### src/rtl/fp_accum.sv
// fp_accum -- sequential bf16 accumulator wrapped around an external
// combinational bf16 add/sub unit.
//
// A run is started from IDLE with start_i, carrying the element count (len_i)
// and the direction (sub_i). Each accepted element replaces the running sum
// with the result returned by the external unit (add_c_i). After the last
// element the sum is presented on res_data_o with res_valid_o until the
// consumer takes it with res_ready_i.
//
// Ports:
//   clk_i, rst_i              clock, synchronous active-high reset
//   start_i, len_i, sub_i     run request, element count, 1 = subtract
//   in_valid_i, in_data_i     element stream (bf16)
//   in_ready_o                element accepted when in_valid_i && in_ready_o
//   add_op_o, add_a_o/add_b_o operator and operands to the external unit
//   add_c_i                   same-cycle result from the external unit
//   res_valid_o, res_data_o   final sum, held until res_ready_i
//   res_ready_i               consumer accepts the result
//   busy_o                    high whenever a run is in progress or pending
//   nan_o                     sticky: a canonical NaN appeared in this/last run

package ibex_pkg;
    typedef enum logic [1:0] {
        FP_ALU_ADD = 2'd0,
        FP_ALU_SUB = 2'd1,
        FP_ALU_MIN = 2'd2,
        FP_ALU_MAX = 2'd3
    } fp_alu_op_e;
endpackage

module fp_accum #(
    parameter int LEN_W = 8
) (
    input  logic                   clk_i,
    input  logic                   rst_i,
    input  logic                   start_i,
    input  logic [LEN_W-1:0]       len_i,
    input  logic                   sub_i,
    input  logic                   in_valid_i,
    input  logic [15:0]            in_data_i,
    output logic                   in_ready_o,
    output ibex_pkg::fp_alu_op_e   add_op_o,
    output logic [15:0]            add_a_o,
    output logic [15:0]            add_b_o,
    input  logic [15:0]            add_c_i,
    output logic                   res_valid_o,
    output logic [15:0]            res_data_o,
    input  logic                   res_ready_i,
    output logic                   busy_o,
    output logic                   nan_o
);

    localparam int          DATA_W = 16;
    localparam logic [DATA_W-1:0] CANON_NAN = 16'h7FC0;

    typedef enum logic [1:0] {
        IDLE  = 2'd0,
        ACCUM = 2'd1,
        DONE  = 2'd2
    } state_e;

    state_e             state;
    logic [DATA_W-1:0]  acc;
    logic [LEN_W-1:0]   cnt;
    logic               mode;
    logic               nan_q;

    // Element acceptance is a pure function of state so that the upstream
    // handshake never depends combinationally on in_valid_i.
    assign in_ready_o  = (state == ACCUM);
    assign busy_o      = (state != IDLE);
    assign res_valid_o = (state == DONE);
    assign res_data_o  = acc;
    assign nan_o       = nan_q;

    // The external unit always sees the running sum and the current input
    // word; its output is only consumed on an accepted element.
    assign add_a_o  = acc;
    assign add_b_o  = in_data_i;
    assign add_op_o = mode ? ibex_pkg::FP_ALU_SUB : ibex_pkg::FP_ALU_ADD;

    always_ff @(posedge clk_i) begin
        if (rst_i) begin
            state <= IDLE;
            acc   <= '0;
            cnt   <= '0;
            mode  <= 1'b0;
            nan_q <= 1'b0;
        end else begin
            case (state)
                IDLE: begin
                    if (start_i) begin
                        acc   <= '0;
                        nan_q <= 1'b0;
                        if (len_i != '0) begin
                            cnt   <= len_i;
                            mode  <= sub_i;
                            state <= ACCUM;
                        end else begin
                            // Empty run: result 0x0000 is presented directly.
                            state <= DONE;
                        end
                    end
                end
                ACCUM: begin
                    // Bubbles (in_valid_i low) leave every register untouched.
                    if (in_valid_i) begin
                        acc <= add_c_i;
                        cnt <= cnt - LEN_W'(1);
                        if (add_c_i == CANON_NAN) begin
                            nan_q <= 1'b1;
                        end
                        // Last element: cnt reaches 0 only as we leave ACCUM.
                        if (cnt == LEN_W'(1)) begin
                            state <= DONE;
                        end
                    end
                end
                DONE: begin
                    // start_i is deliberately not looked at here; a request
                    // coinciding with the handshake must be re-issued in IDLE.
                    if (res_ready_i) begin
                        state <= IDLE;
                    end
                end
                default: state <= IDLE;
            endcase
        end
    end

endmodule
### config.mk
export PLATFORM = asap7
export DESIGN_NAME = fp_accum
export DESIGN_NICKNAME = d
export VERILOG_FILES = /design/src/rtl/fp_accum.sv
export SDC_FILE = /design/constraint.sdc
export NUM_CORES = 1
export LEC_CHECK = 0
export ABC_AREA = 1
export BUFFER_PORTS_ARGS = -buffer_cell BUFx2_ASAP7_75t_R
export CORE_AREA = 2.5 2.5 8.2 14
export CORNER = TC
export DETAILED_ROUTE_END_ITERATION = 10
export DIE_AREA = 0 0 10.7 16.5
export PLACE_DENSITY_LB_ADDON = 0.25
export SLEW_MARGIN = 20
export SYNTH_ARGS = -nofsm -noshare
export SYNTH_HDL_FRONTEND = slang
export SYNTH_SLANG_ARGS = --single-unit
### constraint.sdc
# times in ps, capacitances in fF
create_clock -name clk_i -period 260 [get_ports clk_i]
set_clock_uncertainty 20 [all_clocks]
set_input_delay 13 -clock clk_i [delete_from_list [all_inputs] [get_ports clk_i]]
set_output_delay 13 -clock clk_i [all_outputs]
set_load 2 [all_outputs]
==> results of run 1 <==
[how the worst max path moves through the flow]
stage | startpoint | to | slack, ps | depth (start not counted)
after floorplan | state[1] | cnt[0] | -11 | 7
after global placement | state[1] | cnt[3] | 8 | 7
after detailed placement | state[0] | cnt[1] | 6 | 8
after CTS | state[0] | in_ready_o | 0.7 | 5
after global routing | state[0] | cnt[2] | -5 | 8
final | state[0] | cnt[0] | 5 | 8
[synth_stat cells (all sizes together), types with 2 or more instances]
cell type and instances:
AND3 3, AND2 20, AO22 16, BUF 40, NOR2 32, AOI21 11
NAND3 4, OR3 3, NAND2 17, OAI21 7, DFFHQN 28, AND4 2
XNOR2 2, NOR3 2, INV 35, AO21 13
[flip-flops by register name, indices dropped and copies added (netlist names)]
name,flops
add_a_o,16
cnt,8
state,2
mode,1
nan_o,1
[power groups by stage]
| stage | Clock, mW | Sequential (mW) | Combinational (mW) |
|---|---|---|---|
| floorplan | 0 | 0.154 | 0.108 |
| global placement | 0 | 0.153 | 0.132 |
| detailed placement | 0 | 0.153 | 0.131 |
| CTS | 0.0694 | 0.148 | 0.146 |
| global route | 0.0728 | 0.148 | 0.164 |
| finish | 0.0666 | 0.148 | 0.156 |
[cell type report]
class                      instances  share of cell area [%]
timing repair inverter             1                  0.1905
multi-input combinational        136                   38.57
tap                               82                   6.250
tie                                1                  0.1143
inverter                          35                   4.306
timing repair buffer             141                   28.12
clock buffer                       4                   1.105
sequential                        28                   21.34
[critical path: stages, from the launching register on]
cell and delay [ps]:
DFFHQNx1_ASAP7_75t_R 58, BUFx6f_ASAP7_75t_R 24, INVx6_ASAP7_75t_R 9, NAND2x2_ASAP7_75t_R 25, NOR2x2_ASAP7_75t_R 22, NOR3x2_ASAP7_75t_R 22
NAND2x2_ASAP7_75t_R 17, AO21x1_ASAP7_75t_R 31, NOR2x2_ASAP7_75t_R 10
[placed cells by master, fill, tap and decap left out, drive strengths merged]
master | netlist | final
AND2 | 20 | 20
AND3 | 3 | 3
AND4 | 2 | 2
AO21 | 13 | 13
AO22 | 16 | 16
AO31 | 1 | 1
AOI21 | 11 | 11
AOI211 | 1 | 1
BUF | 40 | 145
DFFHQN | 28 | 28
INV | 35 | 36
NAND2 | 17 | 18
NAND3 | 4 | 4
NOR2 | 32 | 32
NOR3 | 2 | 2
OAI21 | 7 | 7
OR3 | 3 | 3
TIELO | 1 | 1
XNOR2 | 2 | 2
XOR2 | 1 | 1
[per-layer routing]
metal | GRT usage, % | vias to the layer above
M6 | 0.2467 | 0
M2 | 9.133 | 1102
M7 | 0 | -
M4 | 2.610 | 37
M3 | 9.231 | 107
M1 | - | 936
M5 | 1.597 | 16
[kinds of logic (layout without fill, tap and decap cells)]
| kind of cell | count (synthesis) | after routing | share of synthesized area, % |
|---|---|---|---|
| simple gates | 83 | 84 | 30.21 |
| buf+inv | 75 | 181 | 17.41 |
| flops | 28 | 28 | 29.63 |
| xor+xnor | 3 | 3 | 1.746 |
| compound gates | 49 | 49 | 20.85 |
| other cells | 1 | 1 | 0.1587 |
[stage by stage]
stage	hold slack [ps]	TNS (ps)	setup WS, ps	utilization, %	cell area, sq um
after global routing	2.141	-21.98	-5.491	61.54	38.26
final	2.094	0	5.103	61.54	38.26
after floorplan	0.7272	-42.54	-10.65	-	27.56
after detailed placement	6.041	0	5.855	52.53	32.66
after global placement	6.041	0	8.445	52.53	32.66
after CTS	0.7934	0	0.7222	59.59	37.05
[what timing repair did]
item | in CTS | in global routing
endpoints found under the setup margin | 1 | 22
resized for setup | 2 | 5
cloned | 0 | 2
setup buffers | 0 | 10
pin swaps | 0 | 4
hold buffers | 54 | 0
endpoints found under the hold margin | 28 | 0
==> results.md, run 1 <==
GRT:
- The number of global-route vias before repair is approximately 2.1k.
- The wire length of the first global-routing pass is between 1000 and 1500 microns.
- Entering global routing, the biggest net connects 19 pins.
- Global routing consumed, over all layers together, roughly 4.7% of the routing resources.
- The remaining global-route overflow is 0.

Logic synthesis:
- After synthesis, the share of flip-flops with an asynchronous set or reset is 0%.
- The share of synthesized area in the top cell type comes to 29.63%.
- The cell area after synthesis is ~28 sq um.
- After synthesis, the cell types taking the most area are DFFHQNx1_ASAP7_75t_R, BUFx2_ASAP7_75t_R, NOR2x1_ASAP7_75t_R.
- The number of register bits inferred by synthesis is 28.
- Counting distinct cell types in the post-synthesis netlist gives 27.
- Among all flip-flop cells after synthesis, the most frequent one is DFFHQNx1_ASAP7_75t_R.
- The total number of yosys warnings is 1.
- For this run, the register share of the synthesized area comes to approximately 30%.
- In the synthesized netlist, the number of instances is approximately 240.
- The synthesized netlist net count is roughly 290.
- Averaged over all synthesized cells, the footprint is approximately 0.12 sq um.
- The largest area contributor in the synthesized netlist is DFFHQNx1_ASAP7_75t_R.

Cells and area:
- Excluding fillers, the count of instances in the completed layout stands at about 430.
- The total inserted antenna cells is 0.
- Registers take 8.165 sq um.
- In the final layout, the share of cells above drive strength 1 is roughly 53%.
- For this run, the post-layout net count is 393.
- From synthesis to final layout, the design area changed by 38.84%.
- The layout filler cell count is ~350.
- The multi-input logic area is about 15 sq um.

Drt:
- After detailed routing, the average wire length per cell comes to ~1.7 microns.
- For this run, design rule violations remaining after detail routing come to 0.
- The detailed-routed wire length on M3 is around 330 microns.
- The total length of routed wires is 708 microns.
- The post-route M2 wirelength is 251 microns.
- In the routed layout, each cell is associated on average with a via count of between 5 and 6.
- The detailed router placed 2198 vias in this run.
- The sum of M4 wire segment lengths after detailed routing is between 80 and 90 microns.
- The first-pass detailed-route iteration total is 2.
- In this run the remaining antenna-violating nets after routing total 0.
- The highest metal layer with signal wires is M6.
- The detailed router finished its first iteration with 27 violations.

Hold path:
- The worst hold path begins at len_i[0].
- The worst hold path terminates at cnt[0].
- The worst hold path was traced through 5 stages.
- The path class of the tightest hold or removal check is in -> reg.

Clock network:
- The tree built by TritonCTS fans out to 28 sinks.
- The insertion delay to the later sink of the worst-skew pair is roughly 56 ps.
- The clock-pin transition on the worst setup and hold timing paths is between 20 and 30 ps.
- The clock passes through at most 2 buffers.
- The CTS tree is built.
- The library cell used as clock root buffer is BUFx4_ASAP7_75t_R.
- In this run the number of H-tree levels came out at 1.
- The number of clock buffers added by TritonCTS is 3.

Timing:
- The number of failing hold endpoints at the final stage is 0.
- The ratio of final minimum period to clock period is between 90 and 100%.
- The post-route minimum period is 254.9 ps.
- The headroom to the max-slew limit is between 80% and 90%.
- Setup repair after global routing could not meet its margin everywhere.
- The maximum operating frequency is 3923 MHz.
- The slew of the pin with the lowest slew margin is 60.72 ps.
- Setup violations remaining at the end of the flow were counted as 0.
- The total count of max-transition violations in the final report is 0.

Pwr:
- The net switching power figure is between 100 and 150 uW.
- The worst-case IR drop observed on VDD is just under 7 mV.
- Overall power consumption after layout is estimated at around 370 uW.
- The sequential share of power is 39.9%.
- The switching share of power is 34.21%.
- Per report_power, the combinational group accounts for between 40% and 50% of the total.
- The share of total power in the clock network is roughly 18%.
- Summed over all cells, the static leakage comes to between 30 and 40 nW.
- The power density normalized to cell area is 9677 nW/um^2.
- The cell-internal power is roughly 240 uW.

Die:
- The die covers around 180 sq um.
- The core region is 62.17 sq um.
- During I/O placement, the number of pins put on the boundary was 100.
- The number of rows created at floorplan is just over 40.
- Once the floorplan was initialized, standard cells occupied 44.32% of the core.
- The y dimension of the die is between 15 and 20 microns.
- The die width is ~11 microns.

Setup path:
- The critical path in this run is classified as reg -> reg.
- The destination of the worst register-to-register timing path is cnt[0].
- The kind of end point of the critical path is a register.
- STA classifies the critical path startpoint as a register.
- For the worst setup path, the data required time is approximately 280 ps.
- For the worst flop-to-flop path, the logic depth is 8.
- In this run the worst path has a maximum fanout of 5.
- Setup slack on the worst reg-to-reg path comes out at just over 5 ps.
- The critical path data arrival time is about 280 ps.
- The worst flop-to-flop path startpoint is state[0].

Place:
- The congestion estimate from routability-driven global placement came to just under 0.5.
- During placement, the flow inserted port buffers numbering 66.
- The final HPWL from detailed placement is roughly 550 microns.
- The count of placed standard cells including taps is 358.

Outcome:
- The run finished with clean final reports.

Flow run:
- The tool flagged a number of max-cap violations equal to 0.
No activity file was read; power rests on OpenSTA's default activity.
==> inputs of run 2 (changes only) <==
--- a/config.mk
+++ b/config.mk
@@ -9,9 +9,11 @@
 export BUFFER_PORTS_ARGS = -buffer_cell BUFx2_ASAP7_75t_R
 export CORE_AREA = 2.5 2.5 8.2 14
 export CORNER = TC
+export CTS_CLUSTER_DIAMETER = 40
 export DETAILED_ROUTE_END_ITERATION = 10
 export DIE_AREA = 0 0 10.7 16.5
 export PLACE_DENSITY_LB_ADDON = 0.25
+export SETUP_SLACK_MARGIN = 50.0
 export SLEW_MARGIN = 20
 export SYNTH_ARGS = -nofsm -noshare
 export SYNTH_HDL_FRONTEND = slang
==> run 2 against run 1 <==
  * Setup slack improved by 7.6 ps
  * Sequential power hardly changed
  * Final area increased by 1.5%
  * Worst hold slack better by 0.98 ps
  * First-iteration DRC count is 44% lower
  * Largest power group unchanged
  * Via count increased by 0.86%
  * Critical path depth unchanged
  * Die area stayed put
==> results.md, run 2 (synthesis results as in run 1) <==
Pwr:
- The power density normalized to cell area is 9509 nW/um^2 (-1.7%).
- The leakage dissipation came to 34.16 nW (+3.9%).
- The peak supply drop is 5.592 mV (-18%).

Clock network:
- The CTS tree is built.
- The TritonCTS sink count is 28 (unchanged).
- The number of levels in the clock H-tree is 1 (unchanged).
- The clock-pin transition on the worst setup and hold timing paths is 29 ps (about the same).
- The library cell used as clock root buffer is BUFx4_ASAP7_75t_R.
- The number of buffers on the longest clock path came to 2 (unchanged).
- The CTS buffer count is 3 (unchanged).
- The insertion delay to the later sink of the worst-skew pair is 56 ps (about the same).

Die:
- The I/O pin count is 100 (unchanged).
- The effective utilization at floorplan is 44.32% (unchanged).
- The area enclosed by the die boundary is 176.6 sq um (unchanged).
- The core box area is 62.17 sq um (unchanged).
- The y dimension of the die is 16.50 microns (unchanged).
- The number of rows created at floorplan was 41 (unchanged).
- The die width is 10.70 microns (unchanged).

Timing:
- The total count of max-transition violations in the final report is 0 (unchanged).
- The slew of the pin with the lowest slew margin is 59.38 ps (-1.344 ps).
- The headroom to the max-slew limit came to 81.44% (+0.42 points).
- The worst path setup slack after routing is 12.72 ps (+7.621 ps).
- The ratio of final minimum period to clock period came to 95.11% (-2.9 points).
- The number of failing hold endpoints at the final stage is 0 (unchanged).
- The maximum operating frequency is 4044 MHz (+3.1%).
- The setup-violating endpoint count in the final report is 0 (unchanged).
- The post-route minimum period came to 247.3 ps (-7.621 ps).
- Setup repair after global routing could not meet its margin everywhere.

Cells and area:
- The leading cell type in the layout, fill and taps excluded is BUFx2_ASAP7_75t_R.
- In the layout the commonest cells are BUFx2_ASAP7_75t_R, INVx1_ASAP7_75t_R, DFFHQNx1_ASAP7_75t_R.
- The total inserted antenna cells is 0 (unchanged).
- The final core utilization is 62.45% (+0.91 points).
- The flip-flop count of the largest register after layout is 16 (unchanged).
- The final-stage net count is 394 (+0.25%).
- The area growth from synthesis to layout is 40.90%.
- The share of layout cells above drive strength 1 is 53.31% (+0.42 points).

Hold path:
- The cell depth of the worst hold path is 5 (unchanged).
- The sink of the worst hold path is state[0].
- The class of the worst hold path is in -> reg.
- In this run the most critical hold path is launched from start_i.

Drt:
- The post-detailed-route DRC marker count is 0 (unchanged).
- The number of DRC markers in iteration 0 came to 15 (-44%).
- The routed wire length per instance is 1.718 microns (+3.9%).
- The first-pass detailed-route iteration total is 2 (unchanged).
- The total length of routed wires is 737 microns (+4.1%).
- The count of antenna-violating nets left after detailed routing is 0 (unchanged).
- The number of vias in the routed layout is 2217 (+0.86%).
- The number of vias per cell came to 5.168 (+0.63%).

Place:
- The number of buffers added on ports is 66 (unchanged).
- The final weighted congestion of routability-driven global placement came to 0.4903 (-0.73%).
- The final HPWL from detailed placement is 560.4 microns (+1.3%).
- The worst-case setup slack after placement is 6.956 ps (+1.101 ps).

Setup path:
- The biggest fanout along the worst timing path was 5 (unchanged).
- The slack of the worst reg-to-reg path was 13 ps (+8 ps).
- The worst reg2reg path depth is 8 (unchanged).
- The category of the critical setup timing path is reg -> reg.
- The destination of the worst register-to-register timing path is cnt[1].
- The worst register-to-register path begins at state[0].
- The critical path data required time is 286 ps (about the same).
- STA classifies the critical path startpoint as a register.
- The worst setup path is captured at a register.
- The critical path data arrival time is 273 ps (-6 ps).

GRT:
- The global routing stage identified its most utilized layer as M3.
- The wire length of the first global-routing pass is 1131 microns (+6.3%).
- The maximum number of pins on one net before global-route repair is 19 (unchanged).
- The global-route usage over all layers was 5.061% (+0.40 points).
- The M4 track demand over resource in global routing is 2.472% (-0.14 points).
- The remaining global-route overflow is 0 (unchanged).
- The M3 track demand over resource was 10.69% (+1.5 points).
- The number of global-route vias before repair is 2275 (+6.4%).
- The M2 demand-to-capacity share in global routing is 8.959% (-0.17 points).

Flow run:
- The number of violations of the max-capacitance limit came to 0 (unchanged).

Outcome:
- The flow ran to the end, and the final reports show no timing, DRC or antenna violations.
run 2: worst max-delay path by stage:
| stage | from | endpoint | depth (start not counted) |
|---|---|---|---|
| after floorplan | state[1] | cnt[0] | 7 |
| after global placement | state[1] | cnt[3] | 7 |
| after detailed placement | state[1] | cnt[3] | 7 |
| after CTS | state[0] | cnt[2] | 8 |
| after global routing | state[0] | cnt[1] | 8 |
| final | state[0] | cnt[1] | 8 |
run 2: report_power, final:
| part | total (mW) | leakage, nW | internal [mW] | switching, mW |
|---|---|---|---|---|
| Sequential | 0.148 | 6.24 | 0.141 | 0.00662 |
| Combinational | 0.159 | 27.5 | 0.0762 | 0.0826 |
| Clock | 0.0628 | 0.435 | 0.0228 | 0.0400 |
run 2: cell type report:
class	count	area, sq um
inverter	35	1.648
clock inverter	1	0.07290
tap	82	2.391
timing repair buffer	142	11.24
tie	1	0.04374
multi-input combinational	137	14.96
clock buffer	3	0.3062
sequential	28	8.165
fill	357	23.34
run 2: metal layers:
metal	routed length (microns)	part of all wire, %	vias to the layer above
M5	52	7.1	8
M7	0	0	-
M6	0	0	0
M3	354	48	109
M1	-	-	939
M4	79	11	55
M2	248	34	1106
run 2: worst max-delay path: stages, from the launching register on:
cell and delay (ps):
DFFHQNx1_ASAP7_75t_R 58, BUFx6f_ASAP7_75t_R 24, INVx6_ASAP7_75t_R 9, NAND2x2_ASAP7_75t_R 20, NOR2x2_ASAP7_75t_R 19, NOR3x2_ASAP7_75t_R 24
NAND2x2_ASAP7_75t_R 19, AO21x1_ASAP7_75t_R 31, NOR2x2_ASAP7_75t_R 10
run 2: stage by stage:
step / instances / total power, mW / hold slack, ps / instance area, sq um / setup TNS [ps]
finish: 429 / 0.3692 / 3.070 / 38.83 / 0
detailed placement: 358 / 0.2850 / 6.041 / 32.66 / 0
global route: 429 / 0.3839 / 3.384 / 38.83 / 0
CTS: 428 / 0.3703 / 1.458 / 38.52 / 0
global placement: 358 / 0.2847 / 6.041 / 32.66 / 0
floorplan: 239 / 0.2619 / 0.7272 / 27.56 / -41.22
run 2: repair_timing:
action	4_1_cts	5_1_grt
endpoints found under the setup margin	30	31
pin swaps	9	3
gates resized for setup	10	6
cloned	2	0
hold endpoints to repair	28	0
setup buffers	10	1
hold buffers	54	0
